File: src/rtl/regfile_seq_pkg.sv
// Shared types and LFSR tap constants for the register-file sequencer.
// REGFILE_SEQ_REG0_CHECK_EN adds the ZW state to the state enum.
package regfile_seq_pkg;

   localparam logic [7:0]  TAP8  = 8'hB8;
   localparam logic [15:0] TAP16 = 16'hB400;

`ifdef REGFILE_SEQ_REG0_CHECK_EN
   typedef enum logic [2:0] {
      S_IDLE,
      S_ZW,
      S_FILL,
      S_CHECK,
      S_DONE
   } state_t;
`else
   typedef enum logic [1:0] {
      S_IDLE,
      S_FILL,
      S_CHECK,
      S_DONE
   } state_t;
`endif

   function automatic logic [15:0] tap_mask(input int w);
      return (w == 16) ? TAP16 : {8'h00, TAP8};
   endfunction

endpackage

File: src/rtl/regfile_sequencer_lfsr.sv
// Right-shifting Galois LFSR; a zero seed is replaced by 1 so the
// sequence can never lock up at zero.
module lfsr_galois
   import regfile_seq_pkg::*;
#(
   parameter int W = 8
) (
   input  logic         clk,
   input  logic         rst,
   input  logic         load,
   input  logic [W-1:0] seed,
   input  logic         step,
   output logic [W-1:0] q
);

   localparam logic [15:0]  MASK16 = tap_mask(W);
   localparam logic [W-1:0] MASK   = MASK16[W-1:0];

   always_ff @(posedge clk) begin
      if (rst) begin
         q <= W'(1);
      end else if (load) begin
         q <= (seed == '0) ? W'(1) : seed;
      end else if (step) begin
         q <= (q >> 1) ^ (q[0] ? MASK : '0);
      end
   end

endmodule

File: src/rtl/regfile_sequencer.sv
// Fills registers 1..2**N-1 with an LFSR sequence, then reads them back.
// REGFILE_SEQ_REG0_CHECK_EN adds a reg0 write-protect probe (ZW + rs2).
module regfile_sequencer
   import regfile_seq_pkg::*;
#(
   parameter int N = 4,
   parameter int W = 8
) (
   input  logic         clk,
   input  logic         rst,
   input  logic         start,
   input  logic [W-1:0] seed,
   output logic         we,
   output logic [N-1:0] addr_rd,
   output logic [W-1:0] data_in,
   output logic [N-1:0] addr_rs1,
   output logic [N-1:0] addr_rs2,
   input  logic [W-1:0] rs1,
   input  logic [W-1:0] rs2,
   output logic         busy,
   output logic         done,
   output logic [N:0]   err_cnt,
   output logic         pass
);

   localparam logic [N-1:0] A_LAST = {N{1'b1}};
   localparam logic [N:0]   E_MAX  = {(N+1){1'b1}};

   state_t       state;
   state_t       state_nx;
   logic [N-1:0] a;
   logic [W-1:0] seed_q;
   logic [N:0]   err_q;
   logic         ran;
   logic         a_end;
   logic         miss;
   logic         lfsr_load;
   logic         lfsr_step;
   logic [W-1:0] lfsr_seed;
   logic [W-1:0] q;

   lfsr_galois #(.W(W)) u_lfsr (
      .clk  (clk),
      .rst  (rst),
      .load (lfsr_load),
      .seed (lfsr_seed),
      .step (lfsr_step),
      .q    (q)
   );

   assign a_end    = (a == A_LAST);
   assign busy     = (state != S_IDLE);
   assign err_cnt  = err_q;
   assign pass     = ran && (err_q == '0);
   assign addr_rs2 = '0;

`ifndef REGFILE_SEQ_REG0_CHECK_EN
   logic unused_rs2;
   assign unused_rs2 = ^rs2;
`endif

   always_comb begin
      state_nx  = state;
      lfsr_load = 1'b0;
      lfsr_step = 1'b0;
      lfsr_seed = seed_q;
      we        = 1'b0;
      addr_rd   = '0;
      data_in   = '0;
      addr_rs1  = '0;
      done      = 1'b0;
      miss      = 1'b0;
      unique case (state)
         S_IDLE: begin
            if (start) begin
               lfsr_load = 1'b1;
               lfsr_seed = seed;
`ifdef REGFILE_SEQ_REG0_CHECK_EN
               state_nx  = S_ZW;
`else
               state_nx  = S_FILL;
`endif
            end
         end
`ifdef REGFILE_SEQ_REG0_CHECK_EN
         S_ZW: begin
            we       = 1'b1;
            data_in  = '1;
            state_nx = S_FILL;
         end
`endif
         S_FILL: begin
            we      = 1'b1;
            addr_rd = a;
            data_in = q;
            // CHECK must replay the sequence from the captured seed
            if (a_end) begin
               lfsr_load = 1'b1;
               state_nx  = S_CHECK;
            end else begin
               lfsr_step = 1'b1;
            end
         end
         S_CHECK: begin
            addr_rs1  = a;
            lfsr_step = 1'b1;
`ifdef REGFILE_SEQ_REG0_CHECK_EN
            miss      = (rs1 != q) || (rs2 != '0);
`else
            miss      = (rs1 != q);
`endif
            if (a_end) begin
               state_nx = S_DONE;
            end
         end
         S_DONE: begin
            done     = 1'b1;
            state_nx = S_IDLE;
         end
         default: begin
            state_nx = S_IDLE;
         end
      endcase
   end

   always_ff @(posedge clk) begin
      if (rst) begin
         state  <= S_IDLE;
         a      <= '0;
         seed_q <= '0;
         err_q  <= '0;
         ran    <= 1'b0;
      end else begin
         state <= state_nx;
         if (state == S_IDLE && start) begin
            seed_q <= seed;
            err_q  <= '0;
            ran    <= 1'b0;
            a      <= N'(1);
         end
         if (state == S_FILL) begin
            a <= a_end ? N'(1) : a + N'(1);
         end
         if (state == S_CHECK) begin
            a <= a + N'(1);
            if (miss && err_q != E_MAX) begin
               err_q <= err_q + (N+1)'(1);
            end
            if (a_end) begin
               ran <= 1'b1;
            end
         end
      end
   end

endmodule

File: config.mk
export PLATFORM = ihp-sg13g2
export DESIGN_NAME = regfile_sequencer
export DESIGN_NICKNAME = d
export VERILOG_FILES = /design/src/rtl/regfile_seq_pkg.sv /design/src/rtl/regfile_sequencer_lfsr.sv /design/src/rtl/regfile_sequencer.sv
export SDC_FILE = /design/constraint.sdc
export NUM_CORES = 1
export LEC_CHECK = 0
export ABC_CLOCK_PERIOD_IN_PS = 3500
export BUFFER_PORTS_ARGS = -buffer_cell sg13g2_buf_2
export CORE_ASPECT_RATIO = 0.8
export CORE_MARGIN = 35
export CORE_UTILIZATION = 39
export DETAILED_ROUTE_END_ITERATION = 7
export HOLD_SLACK_MARGIN = 0.02
export PLACE_DENSITY = 0.58
export SLEW_MARGIN = 20
export SYNTH_ARGS = -nofsm -noshare
export SYNTH_HDL_FRONTEND = slang
export SYNTH_HIERARCHICAL = 1
export SYNTH_SLANG_ARGS = --single-unit
File: constraint.sdc
create_clock -name clk -period 3.5 [get_ports clk]
set_input_delay 0.35 -clock clk [delete_from_list [all_inputs] [get_ports clk]]
set_output_delay 0.35 -clock clk [all_outputs]
set_load 0.05 [all_outputs]
File: ihp-sg13g2_excerpts/config.mk
# From ihp-sg13g2/config.mk (excerpt)
# A value set with ?= is a default, which the design's own settings replace.
export DONT_USE_CELLS += \
sg13g2_lgcp_1 \
sg13g2_sighold \
sg13g2_slgcp_1 \
sg13g2_dfrbp_2
export CORE_MARGIN ?= 17.5
export PLACE_DENSITY ?= 0.65
export MIN_ROUTING_LAYER    ?= Metal2
export MAX_ROUTING_LAYER    ?= Metal5
File: ihp-sg13g2_excerpts/tech.lef
# From ihp-sg13g2/lef/sg13g2_tech.lef (excerpt)
LAYER Metal1
  TYPE ROUTING ;
  DIRECTION HORIZONTAL ;
  PITCH 0.42 ;
  WIDTH 0.16 ;
END Metal1
LAYER Metal2
  TYPE ROUTING ;
  DIRECTION VERTICAL ;
  PITCH 0.48 ;
  WIDTH 0.20 ;
END Metal2
LAYER Metal3
  TYPE ROUTING ;
  DIRECTION HORIZONTAL ;
  PITCH 0.42 ;
  WIDTH 0.20 ;
END Metal3
LAYER Metal4
  TYPE ROUTING ;
  DIRECTION VERTICAL ;
  PITCH 0.48 ;
  WIDTH 0.20 ;
END Metal4
LAYER Metal5
  TYPE ROUTING ;
  DIRECTION HORIZONTAL ;
  PITCH 0.42 ;
  WIDTH 0.20 ;
END Metal5
# From ihp-sg13g2/lef/sg13g2_stdcell.lef (excerpt)
SITE CoreSite
  CLASS CORE ;
  SIZE 0.48 BY 3.78 ;
END CoreSite
File: ihp-sg13g2_excerpts/setRC.tcl
# From ihp-sg13g2/setRC.tcl (excerpt)
# Resistance in kohm and capacitance in pF, per um of wire. Final timing uses extracted values instead.
set_layer_rc -layer Metal2 -resistance 2.53519E-03 -capacitance 1.69121E-04
set_layer_rc -layer Metal3 -resistance 1.54329E-03 -capacitance 1.82832E-04
set_layer_rc -layer Metal4 -resistance 6.31424E-04 -capacitance 1.66454E-04
set_layer_rc -layer Metal5 -resistance 6.84051E-04 -capacitance 8.57431E-05
set_wire_rc -signal -resistance 2.07259E-03 -capacitance 1.73072E-04
set_wire_rc -clock -resistance 2.48603E-03 -capacitance 1.44812E-04
File: ihp-sg13g2_excerpts/cells.lib
/* Parts of the Liberty data used for synthesis and timing (excerpt, values as in the source).
   Cells: for some kinds of gate, the type with the most total area after synthesis of run 1. It
   also covers part of the worst setup path after layout of run 1. Delay tables are given for some
   arcs of that path, cut to the rows and columns near its slews and loads. Everything else is left
   out. */
/* ihp-sg13g2/lib/sg13g2_stdcell_typ_1p20V_25C.lib */
library (sg13g2_stdcell_typ_1p20V_25C) {
  delay_model : table_lookup;
  capacitive_load_unit (1,pf);
  leakage_power_unit : "1pW";
  time_unit : "1ns";
  voltage_unit : "1V";
  input_threshold_pct_fall : 50;
  input_threshold_pct_rise : 50;
  nom_temperature : 25;
  nom_voltage : 1.2;
  output_threshold_pct_fall : 50;
  output_threshold_pct_rise : 50;
  slew_lower_threshold_pct_fall : 20;
  slew_lower_threshold_pct_rise : 20;
  slew_upper_threshold_pct_fall : 80;
  slew_upper_threshold_pct_rise : 80;
  operating_conditions (sg13g2_stdcell_typ_1p20V_25C) {
    process : 1;
    temperature : 25;
    voltage : 1.2;
  }
  lu_table_template (TIMING_DELAY_7x7ds1) {
    variable_1 : input_net_transition;
    variable_2 : total_output_net_capacitance;
  }
  cell (sg13g2_and2_1) {
    area : 9.072;
    cell_leakage_power : 137.61;
    pin (X) {
      direction : "output";
      function : "(A*B)";
    }
    pin (A) {
      direction : "input";
      capacitance : 0.00254256;
      rise_capacitance : 0.00254437;
      fall_capacitance : 0.00254074;
    }
    pin (B) {
      direction : "input";
      capacitance : 0.00253612;
      rise_capacitance : 0.0025895;
      fall_capacitance : 0.00248274;
    }
  }
  cell (sg13g2_buf_2) {
    area : 9.072;
    pin (X) {
      direction : "output";
      function : "A";
      timing () {
        related_pin : "A";
        timing_sense : positive_unate;
        timing_type : combinational;
        cell_rise (TIMING_DELAY_7x7ds1) {
          index_1 ("0.0186, 0.0966, 0.174");
          index_2 ("0.001, 0.0468, 0.078");
          values ( \
            "0.0560683, 0.126202, 0.169967", \
            "0.0935084, 0.164723, 0.20844", \
            "0.117733, 0.190429, 0.234213" \
          );
        }
      }
    }
    pin (A) {
      direction : "input";
      capacitance : 0.00261926;
      rise_capacitance : 0.002663;
      fall_capacitance : 0.00257552;
    }
  }
  cell (sg13g2_dfrbpq_1) {
    area : 48.9888;
    cell_leakage_power : 510.516;
    pin (Q) {
      direction : "output";
      function : "IQ";
      timing () {
        related_pin : "CLK";
        timing_sense : non_unate;
        timing_type : rising_edge;
        cell_rise (TIMING_DELAY_7x7ds1) {
          index_1 ("0.0186, 0.0966, 0.174");
          index_2 ("0.001, 0.0234, 0.039");
          values ( \
            "0.156312, 0.221556, 0.264872", \
            "0.193883, 0.259702, 0.303134", \
            "0.219552, 0.28525, 0.328671" \
          );
        }
      }
    }
    pin (CLK) {
      direction : "input";
      capacitance : 0.00276968;
      rise_capacitance : 0.00296935;
      fall_capacitance : 0.00253673;
    }
    pin (D) {
      direction : "input";
      capacitance : 0.00141962;
      rise_capacitance : 0.00140953;
      fall_capacitance : 0.00142972;
    }
    pin (RESET_B) {
      direction : "input";
      capacitance : 0.00508666;
      rise_capacitance : 0.00509659;
      fall_capacitance : 0.00507838;
    }
    ff (IQ,IQN) {
      clear : "RESET_B'";
      clocked_on : "CLK";
      next_state : "D";
    }
  }
  cell (sg13g2_inv_1) {
    area : 5.4432;
    pin (Y) {
      direction : "output";
      function : "!(A)";
      timing () {
        related_pin : "A";
        timing_sense : negative_unate;
        timing_type : combinational;
        cell_fall (TIMING_DELAY_7x7ds1) {
          index_1 ("0.0186, 0.0966");
          index_2 ("0.001, 0.0234");
          values ( \
            "0.0198838, 0.0721482", \
            "0.0396842, 0.11785" \
          );
        }
      }
    }
    pin (A) {
      direction : "input";
      capacitance : 0.00286745;
      rise_capacitance : 0.0029192;
      fall_capacitance : 0.00281571;
    }
  }
  cell (sg13g2_mux2_1) {
    area : 18.144;
    cell_leakage_power : 246.339;
    pin (X) {
      direction : "output";
      function : "(!S*A0)+(S*A1)";
    }
    pin (A0) {
      direction : "input";
      capacitance : 0.00278055;
      rise_capacitance : 0.00282301;
      fall_capacitance : 0.00273808;
    }
    pin (A1) {
      direction : "input";
      capacitance : 0.00288461;
      rise_capacitance : 0.0029269;
      fall_capacitance : 0.00284232;
    }
    pin (S) {
      direction : "input";
      capacitance : 0.00505031;
      rise_capacitance : 0.00509659;
      fall_capacitance : 0.00500403;
    }
  }
  cell (sg13g2_nor2_1) {
    area : 7.2576;
    pin (Y) {
      direction : "output";
      function : "!(A+B)";
      timing () {
        related_pin : "A";
        timing_sense : negative_unate;
        timing_type : combinational;
        cell_rise (TIMING_DELAY_7x7ds1) {
          index_1 ("0.0186, 0.0966, 0.174");
          index_2 ("0.001, 0.0234");
          values ( \
            "0.0419479, 0.172917", \
            "0.0656106, 0.20404", \
            "0.078468, 0.231196" \
          );
        }
      }
    }
    pin (A) {
      direction : "input";
      capacitance : 0.00304068;
      rise_capacitance : 0.00301218;
      fall_capacitance : 0.00306918;
    }
    pin (B) {
      direction : "input";
      capacitance : 0.00291906;
      rise_capacitance : 0.00299277;
      fall_capacitance : 0.00284534;
    }
  }
}
* Use of the excerpt's cells after synthesis of run 1
** Instances and area
- dfrbpq_1 :: count 28, total area 1371.7 µm²
- and2_1 :: count 27, total area 244.9 µm²
- mux2_1 :: count 12, total area 217.7 µm²
- nor2_1 :: count 13, total area 94.3 µm²
- buf_2 :: count 3, total area 27.2 µm²
- inv_1 :: count 4, total area 21.8 µm²
- types not in the excerpt (23) :: count 126, total area 1284.5 µm²
- all cells :: count 213, total area 3262.2 µm²

* Slew, load and delay along the final worst setup path of run 1
With extracted wires. A load is pins plus wire; the timer also models wire resistance, so a delay can differ from the table's value at that load.
** Launch
- Path kind :: reg-to-output
- Launch clock arrival :: 0.1950 ns
** Arc by arc
- dfrbpq_1 :: pins CLK -> Q, transitions rise -> rise, input wire delay 0.0000 ns, input slew 0.0480 ns, load capacitance 0.0223 pF, arc delay 0.2327 ns
- buf_1 :: pins A -> X, transitions rise -> rise, input wire delay 0.0001 ns, input slew 0.0976 ns, load capacitance 0.0172 pF, arc delay 0.1311 ns
- inv_1 :: pins A -> Y, transitions rise -> fall, input wire delay 0.0001 ns, input slew 0.0787 ns, load capacitance 0.0127 pF, arc delay 0.0729 ns
- nor2_1 :: pins A -> Y, transitions fall -> rise, input wire delay 0.0001 ns, input slew 0.0559 ns, load capacitance 0.0209 pF, arc delay 0.1729 ns
- buf_1 :: pins A -> X, transitions rise -> rise, input wire delay 0.0002 ns, input slew 0.1904 ns, load capacitance 0.0277 pF, arc delay 0.1860 ns
- buf_1 :: pins A -> X, transitions rise -> rise, input wire delay 0.0004 ns, input slew 0.1197 ns, load capacitance 0.0201 pF, arc delay 0.1457 ns
- and2_1 :: pins B -> X, transitions rise -> rise, input wire delay 0.0001 ns, input slew 0.0901 ns, load capacitance 0.0042 pF, arc delay 0.1091 ns
- buf_2 :: pins A -> X, transitions rise -> rise, input wire delay 0.0000 ns, input slew 0.0342 ns, load capacitance 0.0575 pF, arc delay 0.1480 ns
** At the end point
- Arrival time :: 1.3960 ns
- Data required time :: 3.1500 ns
- Setup slack :: 1.7540 ns

==> out/results.ini, run 1 <==
[placement]
place_ws_ns = 1.856
dpl_cell_area_mm2 = 0.003812
io_buffers = 43
place_congestion = 0.5533
dp_hpwl_um = 5840

[grt]
grt_pass1_vias = 1633
gr-usage-all-layers_pct = 3.663
grt_pass1_wl_um = 10680
grt_max_degree = 9
antenna_found_initial = 0
grt_overflow = 0

[hold_path]
worstHoldPathType = reg -> reg
holdPathEnd = ran
hold_depth = 2
min_from = ran

[logic_synthesis]
synth_seq_cells = 28
syn_inst = 213
yosys-top-cells-count = dfrbpq_1 (28), and2_1 (27), o21ai_1 (17), a21oi_1 (16), nor2b_1 (16)
synth_area_leader_cell = dfrbpq_1
synth_area_mm2 = 0.003262
yosysMostFrequentCell = dfrbpq_1
yosysTopAreaCellShare_pct = 42.05
synth.avg_cell_area_um2 = 15.32
synthDistinctLibCells = 29
synth_ff_type = dfrbpq_1
synth-seq-area-share_pct = 42.05
yosys_warnings = 4
synth_area_leaders = dfrbpq_1 (42%), and2_1 (7.5%), mux2_1 (6.7%)

[cts]
post_cts.repair.setup_buffers = 0
cts_hold_buf = 0
path_clk_slew_ns = 0.05
cts_tree = built
htree_levels = 2
ctsResizeCount = 0
clockBufferDepth = 2
cts-root-buf = buf_4
clock_latency_ns = 0.20
cts_sinks = 28
cts-buffers-inserted = 5

[drt]
drc = 0
drtIter0Drc = 83
num_vias = 1516
wirelength_um = 7157
wl_per_cell_um = 24.59
vias_per_cell = 5.210
drt_first_pass_iters = 4
final_antenna_net_count = 0

[die]
core_mm2 = 0.007693
start_util_pct = 42.41
die_area_mm2 = 0.02615
placementRows = 20
die_w_um = 172.3
taps = 0
die_y_um = 151.8
ios = 56

[worst_setup_path]
r2r-end = u_lfsr/q[5]
cpPeakStageDelay_ns = 0.23
arrival_ns = 1.40
end_kind = output port
crit_fanout = 7
crit_path_top_delay_cell = dfrbpq_1
crit_chain = buf_1 -> inv_1 -> nor2_1 -> buf_1 -> buf_1 -> and2_1 -> buf_2
cp-start-kind = flop
cpLargestDelayFamily = buffers and inverters
r2r_start = state[0]
critPathMostFrequentCell = buf_1
critical_path_class = reg -> out
reg2regPathDepth = 9
worst-path-buf-inv = 5
required_ns = 3.15
worst-r2r-setup-slack_ns = 1.87

[cells_and_area]
design_area_mm2 = 0.003885
drive_gt1_share_pct = 17.18
nNetsFinal = 320
area_growth_pct = 19.08
diodes = 0

[sta]
slew_violations = 0
rsz0062_at_grt = false
setup-tns-final_ns = 0
final-setup-viol-count = 0
skew_ns = 0.002599
setup_ws_ns = 1.754
tightest_slew_ns = 0.3161
fin_crit_sh_pct = 49.88
relSlewSlack_pct = 87.39
hold_violations = 0
fanout_violations = 0
fmax_ghz = 0.5727
min_period_ns = 1.746

[power_and_ir_drop]
ir_worst_vdd_v = 0.002080
power_density_mw_per_mm2 = 175.0
cellLeakagePower_nw = 246.5

[flow_run]
maxCapViolCount = 0

[run_status]
status = completed

-- registers in the layout, summed over array words and instances, names as in the netlist --
name      cells
seed_q        8
a             4
u_lfsr/q      8
ran           1
err_cnt       5
state         2
-- per-stage QoR --
step,power (mW),cells,hold slack [ns],utilization [%]
after global placement,0.5659,286,0.3276,49.55
after global routing,0.7076,291,0.3617,50.50
after detailed placement,0.5664,286,0.3288,49.55
after floorplan,0.5421,242,0.2959,-
after CTS,0.6871,291,0.3433,50.50
final,0.6798,291,0.3408,50.50
-- power by group --
| part | internal [mW] | switching, mW | total, mW |
|---|---|---|---|
| registers | 0.450 | 0.0101 | 0.460 |
| clock network | 0.0530 | 0.0671 | 0.120 |
| logic | 0.0436 | 0.0558 | 0.0994 |
-- routing by layer --
| layer | part of all wire (%) | track usage, % | wire length (µm) | vias up |
|---|---|---|---|---|
| Metal1 | - | - | - | 861 |
| Metal2 | 47 | 7.619 | 3379 | 649 |
| Metal3 | 52 | 7.048 | 3714 | 6 |
| Metal4 | 0.89 | 0 | 64 | 0 |
| Metal5 | 0 | 0 | 0 | - |
-- worst max path at each step --
stage                     cells past startpoint  startpoint          end
after floorplan                               4    state[1]   addr_rd[0]
after global placement                       10    state[0]  u_lfsr/q[6]
after detailed placement                      9    state[0]  u_lfsr/q[5]
after CTS                                     7    state[0]   addr_rd[1]
after global routing                          7    state[0]   data_in[0]
final                                         7    state[0]   addr_rd[1]
-- worst reg2reg max path, stage by stage, from the launching register on --
cell and delay (ns):
dfrbpq_1 0.22, buf_1 0.12, buf_1 0.13, nor2_1 0.15
nand2_2 0.15, buf_1 0.17, nand2_1 0.17, buf_1 0.19
nand3b_1 0.14, o21ai_1 0.06
-- cell type report --
cell class              instances  area [µm²]
tie cells                      32       232.2
flip-flops and latches         28        1372
repair buffers                 58       499.0
fillers                       494        3808
inverters                       4       21.77
multi-input cells             164        1687
clock buffers                   5       72.58
-- logic make-up (layout without fill, tap and decap cells) --
logic type | Yosys count | in the layout | share of synthesized area [%]
buffers and inverters | 18 | 67 | 5.562
muxes | 13 | 13 | 7.286
AOI/OAI and AO/OA | 38 | 38 | 11.01
DFF | 28 | 28 | 42.05
other | 3 | 32 | 0.6674
and+or+nand+nor | 102 | 102 | 28.53
xor gates and xnor gates | 11 | 11 | 4.894
-- cell usage in the layout, fill, tap and decap left out, drive strengths merged --
cell    Yosys  layout
nand2       8       8
xnor2      11      11
and2       27      27
dfrbpq     28      28
a21o        3       3
mux2       13      13
inv         4       4
and3        3       3
buf        14      63
and4        1       1
or2         2       2
a22oi       2       2
nor2b      16      16
nand3b      3       3
nand2b     11      11
o21ai      17      17
nor2       13      13
tiehi       2      28
nand4       3       3
nand3       4       4
nor3        7       7
tielo       1       4
a21oi      16      16
nor4        4       4
No activity file was read; power rests on OpenSTA's default activity.
==> run 2: changes to the inputs <==
- ABC_AREA: not set -> 1
- ABC_CLOCK_PERIOD_IN_PS: 3500 -> 1800
- PLACE_DENSITY: 0.58 -> 0.59
- clock period: 3.5 -> 1.8 ns (I/O delays scaled with it)
==> run 2 against run 1 <==
Register-to-register slack worse by 1.5 ns. Setup slack worse by 1.3 ns. Clock skew is 0.0014 ns higher. Cell count is 2.7% higher. Design area is 3.5% lower. Highest routed layer unchanged. Combinational power grew to 2.9 times the previous value. Wire length is 6.5% lower. Die area is 2.7% lower. Critical path depth is 9 higher. Largest power group unchanged. Synthesized cell count is 4.2% higher. Count of clock-buffer cells in the layout stayed put. Sequential share of layout area is 1.3 points higher.
==> out/results.ini, run 2 <==
[run_status]
status = completed  ; unchanged

[sta]
rsz0062_at_grt = false  ; unchanged
setup_ws_ns = 0.4125  ; was 1.754 ns
relSlewSlack_pct = 92.87  ; was 87.39%
slew_violations = 0  ; unchanged
skew_ns = 0.004013  ; was 0.002599 ns
final-setup-viol-count = 0  ; unchanged
setup-tns-final_ns = 0  ; unchanged
fmax_ghz = 0.7207
hold_violations = 0  ; unchanged
fanout_violations = 0  ; unchanged
tightest_slew_ns = 0.1788  ; was 0.3161 ns
fin_crit_sh_pct = 77.08
min_period_ns = 1.387

[cts]
post_cts.repair.setup_buffers = 0  ; unchanged
path_clk_slew_ns = 0.05  ; about the same
clock_latency_ns = 0.20  ; about the same
cts-buffers-inserted = 5  ; unchanged
htree_levels = 2  ; unchanged
clockBufferDepth = 2  ; unchanged
cts_hold_buf = 0  ; unchanged
ctsResizeCount = 0  ; unchanged
cts_sinks = 28  ; unchanged
cts_tree = built  ; unchanged
cts-root-buf = buf_4  ; unchanged

[worst_setup_path]
crit_fanout = 8  ; was 7
cpPeakStageDelay_ns = 0.25  ; was 0.23 ns
crit_path_top_delay_cell = dfrbpq_1  ; unchanged
critical_path_class = reg -> reg  ; was reg -> out
crit_start = state[0]  ; unchanged
r2r_start = state[0]  ; unchanged
crit_chain = nor2_2 -> inv_2 -> nor2_2 -> inv_2 -> buf_1 -> buf_1 -> nand2b_1 -> o21ai_1 -> inv_1 -> inv_1 -> nand2_1 -> nor2_1 -> nand2_1 -> nand2_1 -> nand2_1 -> nand2_1  ; was buf_1 -> inv_1 -> nor2_1 -> buf_1 -> buf_1 -> and2_1 -> buf_2
required_ns = 1.88  ; was 3.15 ns
arrival_ns = 1.47  ; was 1.40 ns
cp-start-kind = flop  ; unchanged
end_kind = flop  ; was output port
critPathMostFrequentCell = nand2_1  ; was buf_1

[drt]
wl_per_cell_um = 22.38  ; was 24.59 µm
dr_wl_metal3_um = 3417  ; was 3714 µm
drc = 0  ; unchanged
wirelength_metal2_um = 3216  ; was 3379 µm
final_antenna_net_count = 0  ; unchanged
num_vias = 1496  ; was 1,516
wirelength_um = 6693  ; was 7157 µm
wl_metal4_um = 60  ; was 64 µm
drtIter0Drc = 60  ; was 83
drt_first_pass_iters = 4  ; unchanged
vias_per_cell = 5.003  ; was 5.210

[placement]
place_ws_ns = 0.4101  ; was 1.856 ns
dp_hpwl_um = 5727  ; was 5840 µm
io_buffers = 43  ; unchanged
post-place-cells = 294  ; was 286
place_congestion = 0.4990  ; was 0.5533

[logic_synthesis]
synth_area_mm2 = 0.003108  ; was 0.003262 mm²
yosysTopAreaCellShare_pct = 44.14  ; was 42.05%
yosys-top-cells-count = dfrbpq_1 (28), nand2_1 (25), inv_1 (24), nor2_1 (22), a21oi_1 (18)  ; was dfrbpq_1 (28), and2_1 (27), o21ai_1 (17), a21oi_1 (16), nor2b_1 (16)
synth_area_leaders = dfrbpq_1 (44%), nand2_1 (5.8%), a21oi_1 (5.3%)  ; was dfrbpq_1 (42%), and2_1 (7.5%), mux2_1 (6.7%)
syn_inst = 222  ; was 213
synth-seq-area-share_pct = 44.14  ; was 42.05%
yosys_warnings = 4  ; unchanged
synth_ff_type = dfrbpq_1  ; unchanged
yosysMostFrequentCell = dfrbpq_1  ; unchanged
synth.avg_cell_area_um2 = 14.00  ; was 15.32 µm²
synthDistinctLibCells = 29  ; unchanged
synth_seq_cells = 28  ; unchanged
synth_area_leader_cell = dfrbpq_1  ; unchanged

[power_and_ir_drop]
total_power_mw = 1.444  ; was 679.8 µW
switching_share_pct = 23.19  ; was 19.55%
power_density_mw_per_mm2 = 385.1  ; was 175.0 mW/mm²
pwr-share-seq_pct = 64.1  ; was 67.7%
ir_worst_vdd_v = 0.004895  ; was 0.002080 V
p_clk_share_pct = 16.0  ; was 17.7%
cellLeakagePower_nw = 244.6  ; was 246.5 nW
comb_power_share_pct = 19.9  ; was 14.6%
internal-power_mw = 1.109  ; was 546.7 µW
p_switching_uw = 334.9  ; was 132.9 µW

[die]
die_y_um = 149.8  ; was 151.8 µm
ios = 56  ; unchanged
taps = 0  ; unchanged
core_mm2 = 0.007512  ; was 0.007693 mm²
die_area_mm2 = 0.02545  ; was 0.02615 mm²
start_util_pct = 41.38  ; was 42.41%
placementRows = 20  ; unchanged
die_w_um = 169.8  ; was 172.3 µm

[grt]
grt_overflow = 0  ; unchanged
gr-usage-all-layers_pct = 3.462  ; was 3.663%
grt_pass1_wl_um = 9799  ; was 10,680 µm
grt_max_degree = 9  ; unchanged
grt_pass1_vias = 1589  ; was 1,633
antenna_found_initial = 0  ; unchanged

[cells_and_area]
nNetsFinal = 328  ; was 320
fill_cells = 466  ; was 494
diodes = 0  ; unchanged
regArea_mm2 = 0.001372  ; unchanged
layout_commonest_cell = buf_2  ; unchanged
drive_gt1_share_pct = 24.75  ; was 17.18%
area_growth_pct = 20.67  ; was 19.08%
final_cell_count_no_fill = 299  ; was 291
layout_common_cells = buf_2 (43), dfrbpq_1 (28), tiehi (28)  ; unchanged
multi_input_area_mm2 = 0.001430  ; was 0.001687 mm²
fin_util_pct = 49.93  ; was 50.50%

[hold_path]
min_from = seed[6]  ; was ran
worstHoldPathType = in -> reg  ; was reg -> reg

[flow_run]
maxCapViolCount = 0  ; unchanged

-- run 2: worst paths after layout --
| path | endpoint | slack [ns] | cells past startpoint |
|---|---|---|---|
| max | u_lfsr/q[0] | 0.41 | 16 |
| min | seed_q[6] | 0.21 | 3 |
| max reg2reg | u_lfsr/q[0] | 0.41 | 16 |
| min reg2reg | a[2] | 0.32 | 2 |
-- run 2: power by group through the flow --
stage / clock network [mW] / registers (mW) / logic [mW]
6_report: 0.231 / 0.926 / 0.287
5_1_grt: 0.258 / 0.930 / 0.318
4_1_cts: 0.241 / 0.927 / 0.289
3_5_place_dp: 0 / 0.939 / 0.289
3_3_place_gp: 0 / 0.939 / 0.286
2_1_floorplan: 0 / 0.931 / 0.227
-- run 2: cell families after synthesis --
| family | count (synthesis) | share of synthesized area, % |
|---|---|---|
| AND/OR/NAND/NOR | 98 | 27.21 |
| flip-flops | 28 | 44.14 |
| buffers and inverters | 40 | 9.166 |
| XOR/XNOR | 11 | 5.138 |
| other | 3 | 0.7006 |
| AO/OA/AOI/OAI | 42 | 13.65 |
-- run 2: layout make-up --
cell class | count | share of cell area [%]
inverter | 30 | 4.838
timing repair buffer | 53 | 12.34
clock buffer | 5 | 1.935
tie | 32 | 6.193
multi-input combinational | 151 | 38.12
sequential | 28 | 36.57
-- run 2: stage by stage --
| stage | cell area, µm² | hold slack (ns) |
|---|---|---|
| after CTS | 3750 | 0.2065 |
| after floorplan | 3319 | 0.2327 |
| after global placement | 3678 | 0.3051 |
| final | 3750 | 0.2107 |
| after detailed placement | 3678 | 0.3092 |
| after global routing | 3750 | 0.2097 |
-- run 2: worst max-delay path: cells and delay by family (launching register included) --
kind | cells | cell delay [ns]
DFF | 1 | 0.25
buffers and inverters | 6 | 0.51
AOI/OAI and AO/OA | 1 | 0.06
and+or+nand+nor | 9 | 0.44
-- run 2: per-layer routing --
metal / GRT usage (%) / vias to the layer above / share of wire (%)
Metal2: 7.638 / 640 / 48
Metal1: - / 842 / -
Metal4: 0 / 0 / 0.90
Metal5: 0 / - / 0
Metal3: 6.332 / 14 / 51
==> run 3: changes to the inputs <==
- ABC_CLOCK_PERIOD_IN_PS: 1800 -> 1400
- clock period: 1.8 -> 1.4 ns (I/O delays scaled with it)
==> run 3 against run 2 <==
Combinational power up 35%. Sequential share of layout area is 0.50 points lower. Flip-flop and latch count unchanged. Clock power grew 27%. Critical path type unchanged.
==> out/results.ini, run 3 (synthesis results as in run 2) <==
[run_status]
status = completed  ; unchanged

[sta]
skew_ns = 0.003688  ; was 0.004013 ns
final-setup-viol-count = 0  ; unchanged
hold_violations = 0  ; unchanged
fmax_ghz = 0.7931  ; was 0.7207 GHz
setup_ws_ns = 0.1392  ; was 0.4125 ns
setup-tns-final_ns = 0  ; unchanged
tightest_slew_ns = 0.1746  ; was 0.1788 ns
hold_ws_ns = 0.1339  ; was 0.2107 ns
fin_crit_sh_pct = 90.06  ; was 77.08%
slew_violations = 0  ; unchanged
relSlewSlack_pct = 93.04  ; was 92.87%
rsz0062_at_grt = false  ; unchanged
fanout_violations = 0  ; unchanged
min_period_ns = 1.261  ; was 1.387 ns

[flow_run]
maxCapViolCount = 0  ; unchanged

[die]
placementRows = 20  ; unchanged
core_mm2 = 0.007512  ; unchanged
taps = 0  ; unchanged
ios = 56  ; unchanged
start_util_pct = 41.38  ; unchanged
die_y_um = 149.8  ; unchanged
die_w_um = 169.8  ; unchanged
die_area_mm2 = 0.02545  ; unchanged

[cells_and_area]
area_growth_pct = 22.65  ; was 20.67%
layout_commonest_cell = buf_2  ; unchanged
fin_util_pct = 50.75  ; was 49.93%
layout_common_cells = buf_2 (46), tiehi (28), dfrbpq_1 (26)  ; was buf_2 (43), dfrbpq_1 (28), tiehi (28)
final_cell_count_no_fill = 304  ; was 299
nNetsFinal = 333  ; was 328
drive_gt1_share_pct = 26.32  ; was 24.75%
fill_cells = 475  ; was 466
multi_input_area_mm2 = 0.001430  ; unchanged
design_area_mm2 = 0.003812  ; was 0.003750 mm²
diodes = 0  ; unchanged
regArea_mm2 = 0.001375  ; was 0.001372 mm²

[cts]
htree_levels = 2  ; unchanged
cts_tree = built  ; unchanged
cts-buffers-inserted = 5  ; unchanged
cts_hold_buf = 0  ; unchanged
clockBufferDepth = 2  ; unchanged
clock_latency_ns = 0.19  ; was 0.20 ns
cts-root-buf = buf_4  ; unchanged
cts_sinks = 28  ; unchanged
path_clk_slew_ns = 0.05  ; about the same

[drt]
wl_per_cell_um = 22.01  ; was 22.38 µm
drtIter0Drc = 47  ; was 60
dr_wl_metal3_um = 3449  ; was 3417 µm
wirelength_um = 6690  ; was 6693 µm
drc = 0  ; unchanged
vias_per_cell = 4.938  ; was 5.003
num_vias = 1501  ; was 1,496
wirelength_metal2_um = 3217  ; was 3216 µm
final_antenna_net_count = 0  ; unchanged
wl_metal4_um = 23  ; was 60 µm
drt_first_pass_iters = 4  ; unchanged

[worst_setup_path]
crit_path_top_delay_cell = dfrbpq_2  ; was dfrbpq_1
required_ns = 1.47  ; was 1.88 ns
crit_chain = inv_4 -> nand2_2 -> inv_4 -> nor2_2 -> a21oi_2 -> a21oi_2 -> nand2b_2 -> nand2_2 -> nor2_2 -> buf_2 -> a22oi_1 -> a21oi_1  ; was nor2_2 -> inv_2 -> nor2_2 -> inv_2 -> buf_1 -> buf_1 -> nand2b_1 -> o21ai_1 -> inv_1 -> inv_1 -> nand2_1 -> nor2_1 -> nand2_1 -> nand2_1 -> nand2_1 -> nand2_1
cpPeakStageDelay_ns = 0.23  ; was 0.25 ns
crit_fanout = 5  ; was 8
critical_path_class = reg -> reg  ; unchanged
cp-start-kind = flop  ; unchanged
end_kind = flop  ; unchanged
arrival_ns = 1.33  ; was 1.47 ns

[grt]
grt_max_degree = 9  ; unchanged
grt_pass1_wl_um = 9835  ; was 9799 µm
grt_pass1_vias = 1607  ; was 1,589
antenna_found_initial = 0  ; unchanged
grt_overflow = 0  ; unchanged
gr-usage-all-layers_pct = 3.431  ; was 3.462%

[power_and_ir_drop]
p_clk_share_pct = 15.6  ; was 16.0%
ir_worst_vdd_v = 0.005886  ; was 0.004895 V
comb_power_share_pct = 20.7  ; was 19.9%
power_density_mw_per_mm2 = 490.9  ; was 385.1 mW/mm²
pwr-share-seq_pct = 63.6  ; was 64.1%
cellLeakagePower_nw = 242.1  ; was 244.6 nW
switching_share_pct = 23.03  ; was 23.19%
internal-power_mw = 1.440  ; was 1.109 mW
total_power_mw = 1.871  ; was 1.444 mW
p_switching_uw = 430.9  ; was 334.9 µW

[hold_path]
worstHoldPathType = in -> reg  ; unchanged

[placement]
dpl_cell_area_mm2 = 0.003734  ; was 0.003678 mm²
post-place-cells = 299  ; was 294
io_buffers = 43  ; unchanged
place_ws_ns = 0.1219  ; was 0.4101 ns
dp_hpwl_um = 5737  ; was 5727 µm
place_congestion = 0.4970  ; was 0.4990

## run 3: worst max-delay path: cells and delay by family, from the launching register on
family                 cells  cell delay [ns]
AO/OA/AOI/OAI              4             0.27
buffers and inverters      3             0.20
flip-flops                 1             0.23
AND/OR/NAND/NOR            5             0.43
## run 3: final cells by class
| cell class | count | area share (%) |
|---|---|---|
| Tie cell | 32 | 6.092 |
| Timing Repair Buffer | 58 | 13.66 |
| Sequential cell | 28 | 36.08 |
| Multi-Input combinational cell | 151 | 37.51 |
| Inverter | 30 | 4.760 |
| Clock buffer | 5 | 1.904 |
## run 3: final timing paths
kind	from	end	slack, ns	cells past startpoint
setup reg to reg	state[0]	u_lfsr/q[2]	0.14	12
hold reg to reg	a[2]	a[2]	0.31	2
hold / removal	rst	u_lfsr/q[1]	0.13	2
setup / recovery	state[0]	u_lfsr/q[2]	0.14	12
## run 3: power by group through the flow
stage / Sequential [mW] / Combinational (mW) / Clock, mW
after floorplan: 1.20 / 0.292 / 0
after CTS: 1.19 / 0.388 / 0.307
after detailed placement: 1.21 / 0.387 / 0
after global placement: 1.20 / 0.385 / 0
final: 1.19 / 0.388 / 0.293
after global routing: 1.19 / 0.431 / 0.327
## run 3: per-layer routing
metal   global-route usage [%]  share of wire [%]  vias up
Metal1                       -                  -      857
Metal2                   7.427                 48      635
Metal3                   6.387                 52        9
Metal4                       0               0.34        0
Metal5                       0                  0        -
## run 3: timing repair
action,CTS,global route
endpoints found under the setup margin,0,12
setup buffers,0,0
resized for setup,0,3
